--- config.mk ---
export PLATFORM = asap7
export DESIGN_NAME = alu_seq
export DESIGN_NICKNAME = d
export VERILOG_FILES = /design/src/rtl/alu_seq.sv
export SDC_FILE = /design/constraint.sdc
export NUM_CORES = 1
export LEC_CHECK = 0
export ABC_AREA = 1
export BUFFER_PORTS_ARGS = -buffer_cell BUFx2_ASAP7_75t_R
export CORE_ASPECT_RATIO = 1.5
export CORE_MARGIN = 2.5
export CORE_UTILIZATION = 55
export CORNER = BC
export DETAILED_ROUTE_END_ITERATION = 10
export HOLD_SLACK_MARGIN = 6.0
export PLACE_DENSITY = 0.8
export SLEW_MARGIN = 10
export SYNTH_ARGS = -nofsm -noshare
export SYNTH_HDL_FRONTEND = slang
export SYNTH_SLANG_ARGS = --single-unit
--- constraint.sdc ---
# times in ps, capacitances in fF
create_clock -name clk -period 290 [get_ports clk]
set_clock_uncertainty 5 [all_clocks]
set_input_delay 14.5 -clock clk [delete_from_list [all_inputs] [get_ports clk]]
set_output_delay 14.5 -clock clk [all_outputs]
set_load 2 [all_outputs]
--- src/rtl/alu_seq.sv ---
// Multi-cycle unsigned ALU: add, subtract (magnitude + sign), shift-add multiply and
// restoring divide, with a start/busy/done handshake and registered results.
module alu_seq #(
    parameter int unsigned WIDTH = 3
) (
    input  logic               clk,
    input  logic               rst,
    input  logic [WIDTH-1:0]   portA,
    input  logic [WIDTH-1:0]   portB,
    input  logic [1:0]         opcode,
    input  logic               start,
    output logic               busy,
    output logic               done,
    output logic [2*WIDTH-1:0] result,
    output logic               signo,
    output logic               div0
);

    localparam int unsigned RW   = 2 * WIDTH;
    localparam int unsigned CntW = $clog2(WIDTH + 1);
    localparam logic [CntW-1:0] CntLast = CntW'(WIDTH);

    typedef enum logic [2:0] {
        StIdle,
        StAddSub,
        StMul,
        StDiv,
        StFin
    } state_e;

    state_e           state_q, state_d;
    logic [WIDTH-1:0] a_q, a_d;
    logic [WIDTH-1:0] b_q, b_d;
    logic             sub_q, sub_d;
    logic [RW-1:0]    acc_q, acc_d;
    logic [RW-1:0]    mcand_q, mcand_d;
    logic [WIDTH-1:0] mplr_q, mplr_d;
    logic [CntW-1:0]  cnt_q, cnt_d;
    logic             neg_q, neg_d;
    logic             dz_q, dz_d;
    logic             busy_q, busy_d;
    logic             done_q, done_d;
    logic [RW-1:0]    result_q, result_d;
    logic             signo_q, signo_d;
    logic             div0_q, div0_d;

    // Datapath helpers
    logic [WIDTH:0]   sum;
    logic             a_ge_b;
    logic [WIDTH-1:0] diff;
    logic [WIDTH:0]   part;
    logic             fits;
    logic [WIDTH-1:0] trial;

    always_comb begin
        sum    = {1'b0, a_q} + {1'b0, b_q};
        a_ge_b = (a_q >= b_q);
        diff   = a_ge_b ? (a_q - b_q) : (b_q - a_q);
        // Divide works on {remainder, quotient} packed in acc; part is the shifted remainder.
        part   = acc_q[RW-1:WIDTH-1];
        fits   = (part >= {1'b0, b_q});
        trial  = part[WIDTH-1:0] - b_q;
    end

    always_comb begin
        state_d  = state_q;
        a_d      = a_q;
        b_d      = b_q;
        sub_d    = sub_q;
        acc_d    = acc_q;
        mcand_d  = mcand_q;
        mplr_d   = mplr_q;
        cnt_d    = cnt_q;
        neg_d    = neg_q;
        dz_d     = dz_q;
        busy_d   = busy_q;
        done_d   = 1'b0;
        result_d = result_q;
        signo_d  = signo_q;
        div0_d   = div0_q;

        unique case (state_q)
            StIdle: begin
                if (start) begin
                    a_d     = portA;
                    b_d     = portB;
                    sub_d   = opcode[0];
                    busy_d  = 1'b1;
                    cnt_d   = '0;
                    neg_d   = 1'b0;
                    dz_d    = 1'b0;
                    mcand_d = {{WIDTH{1'b0}}, portA};
                    mplr_d  = portB;
                    unique case (opcode)
                        2'b10: begin
                            acc_d   = '0;
                            state_d = StMul;
                        end
                        2'b11: begin
                            acc_d   = {{WIDTH{1'b0}}, portA};
                            state_d = StDiv;
                        end
                        default: begin
                            acc_d   = '0;
                            state_d = StAddSub;
                        end
                    endcase
                end
            end

            StAddSub: begin
                if (sub_q) begin
                    acc_d = {{WIDTH{1'b0}}, diff};
                    neg_d = ~a_ge_b;
                end else begin
                    acc_d = {{(WIDTH-1){1'b0}}, sum};
                    neg_d = 1'b0;
                end
                state_d = StFin;
            end

            StMul: begin
                // Iterations at cnt 0..WIDTH-1; the cnt==WIDTH cycle hands over to FIN.
                if (cnt_q == CntLast) begin
                    state_d = StFin;
                end else begin
                    if (mplr_q[0]) begin
                        acc_d = acc_q + mcand_q;
                    end
                    mcand_d = mcand_q << 1;
                    mplr_d  = mplr_q >> 1;
                    cnt_d   = cnt_q + 1'b1;
                end
            end

            StDiv: begin
                if (b_q == '0) begin
                    acc_d   = {a_q, {WIDTH{1'b1}}};
                    dz_d    = 1'b1;
                    state_d = StFin;
                end else if (cnt_q == CntLast) begin
                    state_d = StFin;
                end else begin
                    if (fits) begin
                        acc_d = {trial, acc_q[WIDTH-2:0], 1'b1};
                    end else begin
                        acc_d = {acc_q[RW-2:0], 1'b0};
                    end
                    cnt_d = cnt_q + 1'b1;
                end
            end

            StFin: begin
                result_d = acc_q;
                signo_d  = neg_q;
                div0_d   = dz_q;
                done_d   = 1'b1;
                busy_d   = 1'b0;
                state_d  = StIdle;
            end

            default: begin
                state_d = StIdle;
                busy_d  = 1'b0;
            end
        endcase
    end

    always_ff @(posedge clk) begin
        if (!rst) begin
            state_q  <= StIdle;
            a_q      <= '0;
            b_q      <= '0;
            sub_q    <= 1'b0;
            acc_q    <= '0;
            mcand_q  <= '0;
            mplr_q   <= '0;
            cnt_q    <= '0;
            neg_q    <= 1'b0;
            dz_q     <= 1'b0;
            busy_q   <= 1'b0;
            done_q   <= 1'b0;
            result_q <= '0;
            signo_q  <= 1'b0;
            div0_q   <= 1'b0;
        end else begin
            state_q  <= state_d;
            a_q      <= a_d;
            b_q      <= b_d;
            sub_q    <= sub_d;
            acc_q    <= acc_d;
            mcand_q  <= mcand_d;
            mplr_q   <= mplr_d;
            cnt_q    <= cnt_d;
            neg_q    <= neg_d;
            dz_q     <= dz_d;
            busy_q   <= busy_d;
            done_q   <= done_d;
            result_q <= result_d;
            signo_q  <= signo_d;
            div0_q   <= div0_d;
        end
    end

    assign busy   = busy_q;
    assign done   = done_q;
    assign result = result_q;
    assign signo  = signo_q;
    assign div0   = div0_q;

    a_done_not_busy: assert property (@(posedge clk) disable iff (!rst) done |-> !busy);
    a_done_single:   assert property (@(posedge clk) disable iff (!rst) done |=> !done);

endmodule

==> results of run 1 <==
==> worst paths after layout <==
path | from | to | slack [ps] | depth (start not counted)
max | b_q[1]$_SDFFE_PN0P_ | acc_q[0]$_SDFFE_PN0P_ | 55 | 9
min | rst | mplr_q[0]$_SDFFE_PN0P_ | 8 | 4
max reg2reg | b_q[1]$_SDFFE_PN0P_ | acc_q[0]$_SDFFE_PN0P_ | 55 | 9
min reg2reg | mplr_q[1]$_SDFFE_PN0P_ | mplr_q[1]$_SDFFE_PN0P_ | 34 | 1
==> through the flow <==
stage               cells  util, %
floorplan             326        -
global placement      411     61.3
detailed placement    411     61.3
CTS                   437     64.4
global route          439     64.6
finish                439     64.6
==> cells by family (layout without fill, tap and decap cells) <==
kind of cell / Yosys count / in the layout / synth area share [%]
compound gates: 93 / 93 / 27.1
xor+xnor: 13 / 13 / 5.42
simple gates: 110 / 110 / 26.1
buf+inv: 65 / 104 / 8.80
flops: 39 / 39 / 29.6
fa+ha+maj: 6 / 6 / 3.00
==> cell type report <==
cell class | instances | area (um^2)
repair buffers | 43 | 3.18
flip-flops and latches | 39 | 11.4
clock buffers | 6 | 0.598
well taps | 74 | 2.16
clock inverters | 2 | 0.175
fillers | 390 | 23.8
inverters | 53 | 2.42
multi-input cells | 222 | 23.7
==> sequential cells by signal, summed over array words and instances, names as in the netlist, 2 cells and up <==
signal and flops:
result 6, acc_q 6, mcand_q 6, mplr_q 3, a_q 3, cnt_q 2, state_q 3, b_q 3
==> layer usage <==
| metal | global-route usage, % | vias to the layer above | wire (um) |
|---|---|---|---|
| M2 | 9.07 | 1420 | 234 |
| M3 | 11.6 | 92 | 398 |
| M4 | 2.07 | 15 | 56 |
| M7 | 0 | - | 0 |
| M1 | - | 1104 | - |
| M5 | 1.60 | 0 | 20 |
| M6 | 0 | 0 | 0 |
==> cell usage after synthesis (9+ instances only) <==
cell	count
NOR2x1	39
INVx1	49
AOI21x1	26
OA21x2	17
BUFx2	10
AO21x1	15
AND3x1	9
NAND2x1	44
OA211x2	9
OAI21x1	18
DFFHQNx1	39
==> power breakdown <==
group	switching [W]	internal (W)
Clock	0.0000753	0.0000519
Sequential	0.0000317	0.000239
Combinational	0.000159	0.000122
Total	0.000266	0.000413
==> worst min-delay path, cell delays in order <==
cell and delay [ps]:
BUFx2 11, BUFx3 23, OAI21x1 10, AOI21x1 6
==> cell usage in the layout (no fill, tap or decap), types with 2 or more instances in the layout <==
cell | Yosys | routed
BUFx2 | 10 | 45
NAND3x1 | 2 | 2
AND3x1 | 9 | 9
INVx1 | 49 | 49
OA21x2 | 17 | 17
DFFHQNx1 | 39 | 39
NAND2x1 | 44 | 44
OAI21x1 | 18 | 18
OA211x2 | 9 | 9
XNOR2x2 | 5 | 5
AO21x1 | 15 | 15
FAx1 | 5 | 5
XOR2x2 | 8 | 8
INVx3 | 1 | 2
AOI21x1 | 26 | 26
INVx2 | 2 | 2
BUFx3 | 1 | 3
AND2x2 | 8 | 8
AO22x1 | 2 | 2
NOR2x1 | 39 | 39
NOR2x2 | 3 | 3
AOI211x1 | 3 | 3
==> timing repair <==
item / in CTS / in global routing
endpoints found under the hold margin: 14 / 2
hold buffers: 18 / 2
setup buffers: 0 / 0
==> flow_summary.yaml, run 1 <==
cts:
  path_clk_slew_ps: 30
  clock-root-buffer: "BUFx2"
  cts_resized: 0
  cts_buffer_depth: 2
  cts_tree: "done"
  htreeDepth: 2
  cts_made_buffers: 5
  cts.sinks: 39
  clock_latency_ps: 41
grt:
  grt_pass1_vias: 2517
  grt_util_all_layers_pct: 5.08
  overflow: 0
  grt_pass1_wl_um: 1170
  grt_max_degree: 29
floorplanning:
  dieHeight_um: 15.2
  start_util_pct: 57.0
  fp.dieW_um: 11.8
  core_area_um2: 67.4
  dieArea_um2: 180
  ioPinCount: 21
  placement_rows: 37
routing:
  drc: 0
  wl_per_cell_um: 1.62
  vias_per_cell: 5.99
  dr.pass1.iters: 3
  dr_total_vias: 2631
  ant_nets: 0
  wirelength_um: 709
  drtIter0Drc: 45
critical_path:
  cpLargestDelayFamily: "simple AND/OR/NAND/NOR gates"
  path_cells: "INVx1 -> FAx1 -> INVx1 -> AO21x1 -> NAND2x1 -> NAND2x1 -> NAND3x1 -> NOR2x1 -> NOR2x2"
  crit_slowest_cell: "DFFHQNx1"
  cp.required_ps: 318
  worst-path-max-fanout: 5
  path_class: "flip-flop to flip-flop"
  cpPeakStageDelay_ps: 60
  cp-start-kind: "flip-flop"
  path_buf_inv: 2
  crit_arrival_ps: 263
  end_kind: "flip-flop"
logic_synthesis:
  yosysTopAreaCell: "DFFHQNx1"
  yosysUniqueCellTypes: 33
  syn_nets: 342
  synth_top_area_share_pct: 29.6
  synthesis.area_um2: 38.4
  synth_area_per_cell_um2: 0.118
  ys_warn_count: 1
  ys_seq_area_share_pct: 29.6
  synthArstFlopShare_pct: 0
  ys.flop_type: "DFFHQNx1"
  synth_cells: 326
  ys_seq_elements: 39
  ys_top_cells_by_area: "DFFHQNx1, NAND2x1, NOR2x1, AOI21x1, INVx1"
sta:
  fin_ws_ps: 55.4
  slew_headroom_pct: 68.7
  worstMarginPinSlew_ps: 100
  setup_violations: 0
  period_minus_slack_ps: 235
  setup_tns_ps: 0
  drv_slew: 0
  hold_ws_ps: 7.53
  fmax_mhz: 4260
  timing_hold_violations_final: 0
  rsz0062_at_grt: "no"
  fin_crit_sh_pct: 80.9
placement:
  place_hpwl_um: 589
  io_buffers: 20
  dpl_cell_area_um2: 41.4
  gp_congestion: 0.546
  pre_cts_ws_ps: 55.4
hold_path:
  hold_class: "primary input to flip-flop"
cells_and_area:
  diodes: 0
  fin_nets: 380
  syn_to_final_growth_pct: 13.4
  drive_gt1_share_pct: 30.1
  final_area_um2: 43.6
pwr:
  powerDensity_nw_per_um2: 15600
  finalPower_w: 0.000679
  p_leak_nw: 26.3
  worst_ir_drop_vdd_mv: 2.62
outcome:
  status: "finished clean"
run:
  cap_violations: 0
(Power assumes the default switching activity.)
==> inputs of run 2 (changes only) <==
--- a/config.mk
+++ b/config.mk
@@ -13,7 +13,7 @@
 export CORNER = BC
 export DETAILED_ROUTE_END_ITERATION = 10
 export HOLD_SLACK_MARGIN = 6.0
-export PLACE_DENSITY = 0.8
+export PLACE_DENSITY = 0.82
 export SLEW_MARGIN = 10
 export SYNTH_ARGS = -nofsm -noshare
 export SYNTH_HDL_FRONTEND = slang
==> constraint.sdc (replaced) <==
# times in ps, capacitances in fF
create_clock -name clk -period 195 [get_ports clk]
set_clock_uncertainty 5 [all_clocks]
set_input_delay 9.75 -clock clk [delete_from_list [all_inputs] [get_ports clk]]
set_output_delay 9.75 -clock clk [all_outputs]
set_load 2 [all_outputs]
==> run 2 against run 1 <==
Effect of this change: largest power group unchanged; the flow now finishes with violations (negative setup slack); flip-flop and latch count did not move; routed wire length grew 12%; critical endpoint is now acc_q[3]$_SDFFE_PN0P_; register-to-register slack got worse by 56 ps.
==> flow_summary.yaml, run 2 (same netlist as run 1, synthesis figures left out) <==
sta:
  slew_headroom_pct: 72.3
  worstMarginPinSlew_ps: 88.6
  fin_ws_ps: -0.925
  fin_crit_sh_pct: 100
  rsz0062_at_grt: "yes"
  setup_violations: 3
  period_minus_slack_ps: 196
  timing_hold_violations_final: 0
  fmax_mhz: 5100
  setup_tns_ps: -1.11
  drv_slew: 0
grt:
  grt_max_degree: 29
  overflow: 0
  grt_pass1_vias: 2794
  grt_util_all_layers_pct: 5.56
  grt_pass1_wl_um: 1300
critical_path:
  cp-start-kind: "flip-flop"
  cp.required_ps: 223
  crit_arrival_ps: 224
  worst-path-max-fanout: 5
  path_class: "flip-flop to flip-flop"
  ff2ff_setup_slack_ps: -0.9
  end_kind: "flip-flop"
routing:
  dr.pass1.iters: 4
  drc: 0
  ant_nets: 0
  wirelength_um: 792
  vias_per_cell: 5.93
  wl_per_cell_um: 1.63
  dr_total_vias: 2875
  drtIter0Drc: 66
placement:
  place_hpwl_um: 633
  gp_congestion: 0.532
  place_inst: 442
  io_buffers: 20
cts:
  cts_made_buffers: 5
  cts.sinks: 39
  clock-root-buffer: "BUFx2"
  cts_buffer_depth: 2
  htreeDepth: 2
  path_clk_slew_ps: 27
  cts_tree: "done"
  clock_latency_ps: 40
outcome:
  violations: "negative setup slack"
  status: "complete, but fails checks"
cells_and_area:
  nFillCells: 371
  layout_commonest_cell: "BUFx2"
  drive_gt1_share_pct: 39.9
  stdcell_count: 485
  fin_nets: 426
  diodes: 0
  final_cell_mix: "BUFx2, INVx1, NAND2x1"
  syn_to_final_growth_pct: 24.4
  final_util_pct: 70.9
pwr:
  worst_ir_drop_vdd_mv: 4.66
  finalPower_w: 0.00107
  p_leak_nw: 31.0
  powerDensity_nw_per_um2: 22400
floorplanning:
  dieArea_um2: 180
  fp.dieW_um: 11.8
  ioPinCount: 21
  core_area_um2: 67.4
  start_util_pct: 57.0
  placement_rows: 37
  dieHeight_um: 15.2
hold_path:
  hold_class: "primary input to flip-flop"
run:
  cap_violations: 0
run 2: path summary, 6_finish.rpt:
path	start	end	cells after the start
worst min-delay path	portA[2]	a_q[2]$_SDFFE_PN0P_	4
worst max-delay path	acc_q[2]$_SDFFE_PN0P_	acc_q[3]$_SDFFE_PN0P_	10
worst max register to register	acc_q[2]$_SDFFE_PN0P_	acc_q[3]$_SDFFE_PN0P_	10
worst min register to register	mplr_q[0]$_SDFFE_PN0P_	mplr_q[0]$_SDFFE_PN0P_	1
run 2: cell type report:
class / instances / area (um^2) / share of cell area [%]
Timing Repair Buffer: 89 / 7.28 / 15.2
Tap cell: 74 / 2.16 / 4.51
Clock buffer: 8 / 0.671 / 1.40
Inverter: 53 / 2.51 / 5.24
Sequential cell: 39 / 11.4 / 23.9
Multi-Input combinational cell: 222 / 23.8 / 49.8
run 2: routing by layer:
layer / vias to the layer above / track usage (%) / routed length [um]
M1: 1196 / - / -
M2: 1571 / 10.3 / 269
M3: 95 / 13.1 / 453
M4: 13 / 1.80 / 53
M5: 0 / 1.42 / 15
M6: 0 / 0 / 0
M7: - / 0 / 0
run 2: timing repair:
action	in CTS	in global routing
endpoints found under the setup margin	4	5
setup buffers	1	7
endpoints found under the hold margin	15	0
resized for setup	2	1
hold buffers	27	0
pin swaps	1	7
run 2: worst max-delay path, stage by stage, from the launching register on:
cell      delay (ps)
DFFHQNx1          49
INVx4              9
NOR2x2            11
FAx1              22
INVx1             12
AO21x1            21
NAND2x2           17
OAI21x1           12
AOI21x1           10
NOR2x1            10
AOI21x1            9
run 2: through the flow:
stage / cell area, um^2 / hold slack [ps] / setup WS, ps
2_1_floorplan: 38.7 / 10.3 / -5.34
6_report: 47.8 / 8.66 / -0.925
3_3_place_gp: 44.5 / 24.4 / 1.76
4_1_cts: 47.2 / 7.18 / -0.443
3_5_place_dp: 44.5 / 24.5 / -1.02
5_1_grt: 47.8 / 7.18 / -9.15
run 2: power by group:
part / internal [W] / switching (W)
Sequential: 0.000356 / 0.0000323
Clock: 0.0000657 / 0.000103
Combinational: 0.000242 / 0.000275
==> inputs of run 3 (changes only) <==
--- a/config.mk
+++ b/config.mk
@@ -6,7 +6,7 @@
 export NUM_CORES = 1
 export LEC_CHECK = 0
 export ABC_AREA = 1
-export BUFFER_PORTS_ARGS = -buffer_cell BUFx2_ASAP7_75t_R
+export BUFFER_PORTS_ARGS = -buffer_cell BUFx3_ASAP7_75t_R
 export CORE_ASPECT_RATIO = 1.5
 export CORE_MARGIN = 2.5
 export CORE_UTILIZATION = 55
==> run 3 against run 2 <==
Effect of this change: the flow still finishes with violations (negative setup slack); maximum frequency down 0.95%; via count increased by 0.38%; final cell count shrank 0.82%; largest power group unchanged.
==> flow_summary.yaml, run 3 (same netlist as run 1, synthesis figures left out) <==
placement:
  io_buffers: 20
  gp_congestion: 0.533
  place_hpwl_um: 641
pwr:
  power_frac_comb_pct: 46.2
  worst_ir_drop_vdd_mv: 6.06
  p_sw_share_pct: 36.7
  p_leak_nw: 31.6
  p_clk_share_pct: 19.0
  finalPower_w: 0.00112
  seq_power_share_pct: 34.7
  powerDensity_nw_per_um2: 23300
  p_sw_w: 0.000410
  intPower_w: 0.000709
floorplanning:
  core_area_um2: 67.4
  fp.dieW_um: 11.8
  start_util_pct: 57.0
  dieHeight_um: 15.2
  placement_rows: 37
  ioPinCount: 21
  dieArea_um2: 180
routing:
  wl_per_cell_um: 1.67
  m4_length_um: 65
  drc: 0
  vias_per_cell: 6.00
  dr_total_vias: 2886
  ant_nets: 0
  wl_m2_um: 252
  wl_m3_um: 468
  wirelength_um: 802
  drtIter0Drc: 61
  dr.pass1.iters: 4
grt:
  overflow: 0
  grt_max_degree: 18
  grt_pass1_vias: 2818
  grt_pass1_wl_um: 1330
  grt_util_all_layers_pct: 5.73
cts:
  htreeDepth: 2
  cts_buffer_depth: 2
  clock_latency_ps: 41
  cts_tree: "done"
  path_clk_slew_ps: 29
  cts_made_buffers: 5
  clock-root-buffer: "BUFx2"
  cts.sinks: 39
cells_and_area:
  final_cell_mix: "BUFx3, INVx1, NAND2x1"
  nFillCells: 343
  syn_to_final_growth_pct: 25.1
  seq_area_um2: 11.4
  drive_gt1_share_pct: 39.8
  fin_nets: 423
  layout_commonest_cell: "BUFx3"
  diodes: 0
  multi_input_area_um2: 23.9
outcome:
  status: "complete, but fails checks"
  violations: "negative setup slack"
critical_path:
  cp.required_ps: 221
  path_class: "flip-flop to flip-flop"
  crit_arrival_ps: 224
  end_kind: "flip-flop"
  path_cells: "INVx4 -> NOR2x2 -> FAx1 -> BUFx3 -> XNOR2x2 -> AO21x1 -> NAND2x1 -> OAI22x1 -> NOR2x1 -> AOI21x1"
  worst-path-max-fanout: 2
  cp-start-kind: "flip-flop"
  cpLargestDelayFamily: "flip-flops"
  crit_slowest_cell: "DFFHQNx1"
  path_buf_inv: 2
  cpPeakStageDelay_ps: 49
run:
  cap_violations: 0
sta:
  period_minus_slack_ps: 198
  worstMarginPinSlew_ps: 86.1
  timing_hold_violations_final: 0
  setup_violations: 4
  drv_slew: 0
  fin_ws_ps: -2.81
  fin_crit_sh_pct: 101
  fmax_mhz: 5060
  slew_headroom_pct: 73.1
  rsz0062_at_grt: "yes"
  hold_ws_ps: 8.24
hold_path:
  hold_class: "primary input to flip-flop"
## run 3: layout make-up
class	count	area share [%]
clock buffer	7	1.82
inverter	53	5.21
multi-input combinational	222	49.6
sequential	39	23.8
tap	74	4.49
timing repair buffer	86	15.1
## run 3: path summary, 6_finish.rpt
path                                              from                 endpoint  slack, ps  depth (start not counted)
worst max register to register   acc_q[2]$_SDFFE_PN0P_    acc_q[5]$_SDFFE_PN0P_         -3                         10
worst max-delay path             acc_q[2]$_SDFFE_PN0P_    acc_q[5]$_SDFFE_PN0P_         -3                         10
worst min register to register  mplr_q[0]$_SDFFE_PN0P_   mplr_q[0]$_SDFFE_PN0P_         33                          1
worst min-delay path                          portA[0]  mcand_q[0]$_SDFFE_PN0P_          8                          5
## run 3: worst reg2reg max path: stages, from the launching register on
cell	delay, ps
DFFHQNx1	49
INVx4	10
NOR2x2	10
FAx1	22
BUFx3	18
XNOR2x2	21
AO21x1	13
NAND2x1	8
OAI22x1	11
NOR2x1	11
AOI21x1	9
## run 3: metrics by stage
stage | utilization, % | worst slack, ps | instance area, um^2 | setup TNS (ps) | std cells
detailed placement | 66.4 | -1.91 | 44.8 | -2.96 | 443
finish | 71.3 | -2.81 | 48.1 | -5.91 | 481
floorplan | - | -5.34 | 38.7 | -11.9 | 326
CTS | 70.7 | -1.91 | 47.7 | -1.91 | 477
global placement | 66.4 | 0.894 | 44.8 | 0 | 443
global route | 71.3 | -9.44 | 48.1 | -35.7 | 481
## run 3: timing repair
action                                  4_1_cts  5_1_grt
pin swaps                                     3        6
resized for setup                             2        3
setup buffers                                 1        4
endpoints found under the setup margin        4        8
hold endpoints to repair                     18        0
hold buffers                                 26        0
## run 3: power groups by stage
stage                     combinational, W  sequential [W]  clock (W)
after floorplan                   0.000390        0.000404          0
after global placement            0.000485        0.000400          0
after detailed placement          0.000491        0.000400          0
after CTS                         0.000510        0.000388   0.000213
after global routing              0.000540        0.000391   0.000222
final                             0.000517        0.000389   0.000213
## run 3: per-layer routing
layer	part of all wire, %	global-route usage [%]
M7	0	0
M6	0	0
M5	1.9	1.35
M2	31	9.90
M3	58	13.9
M4	8.1	2.16
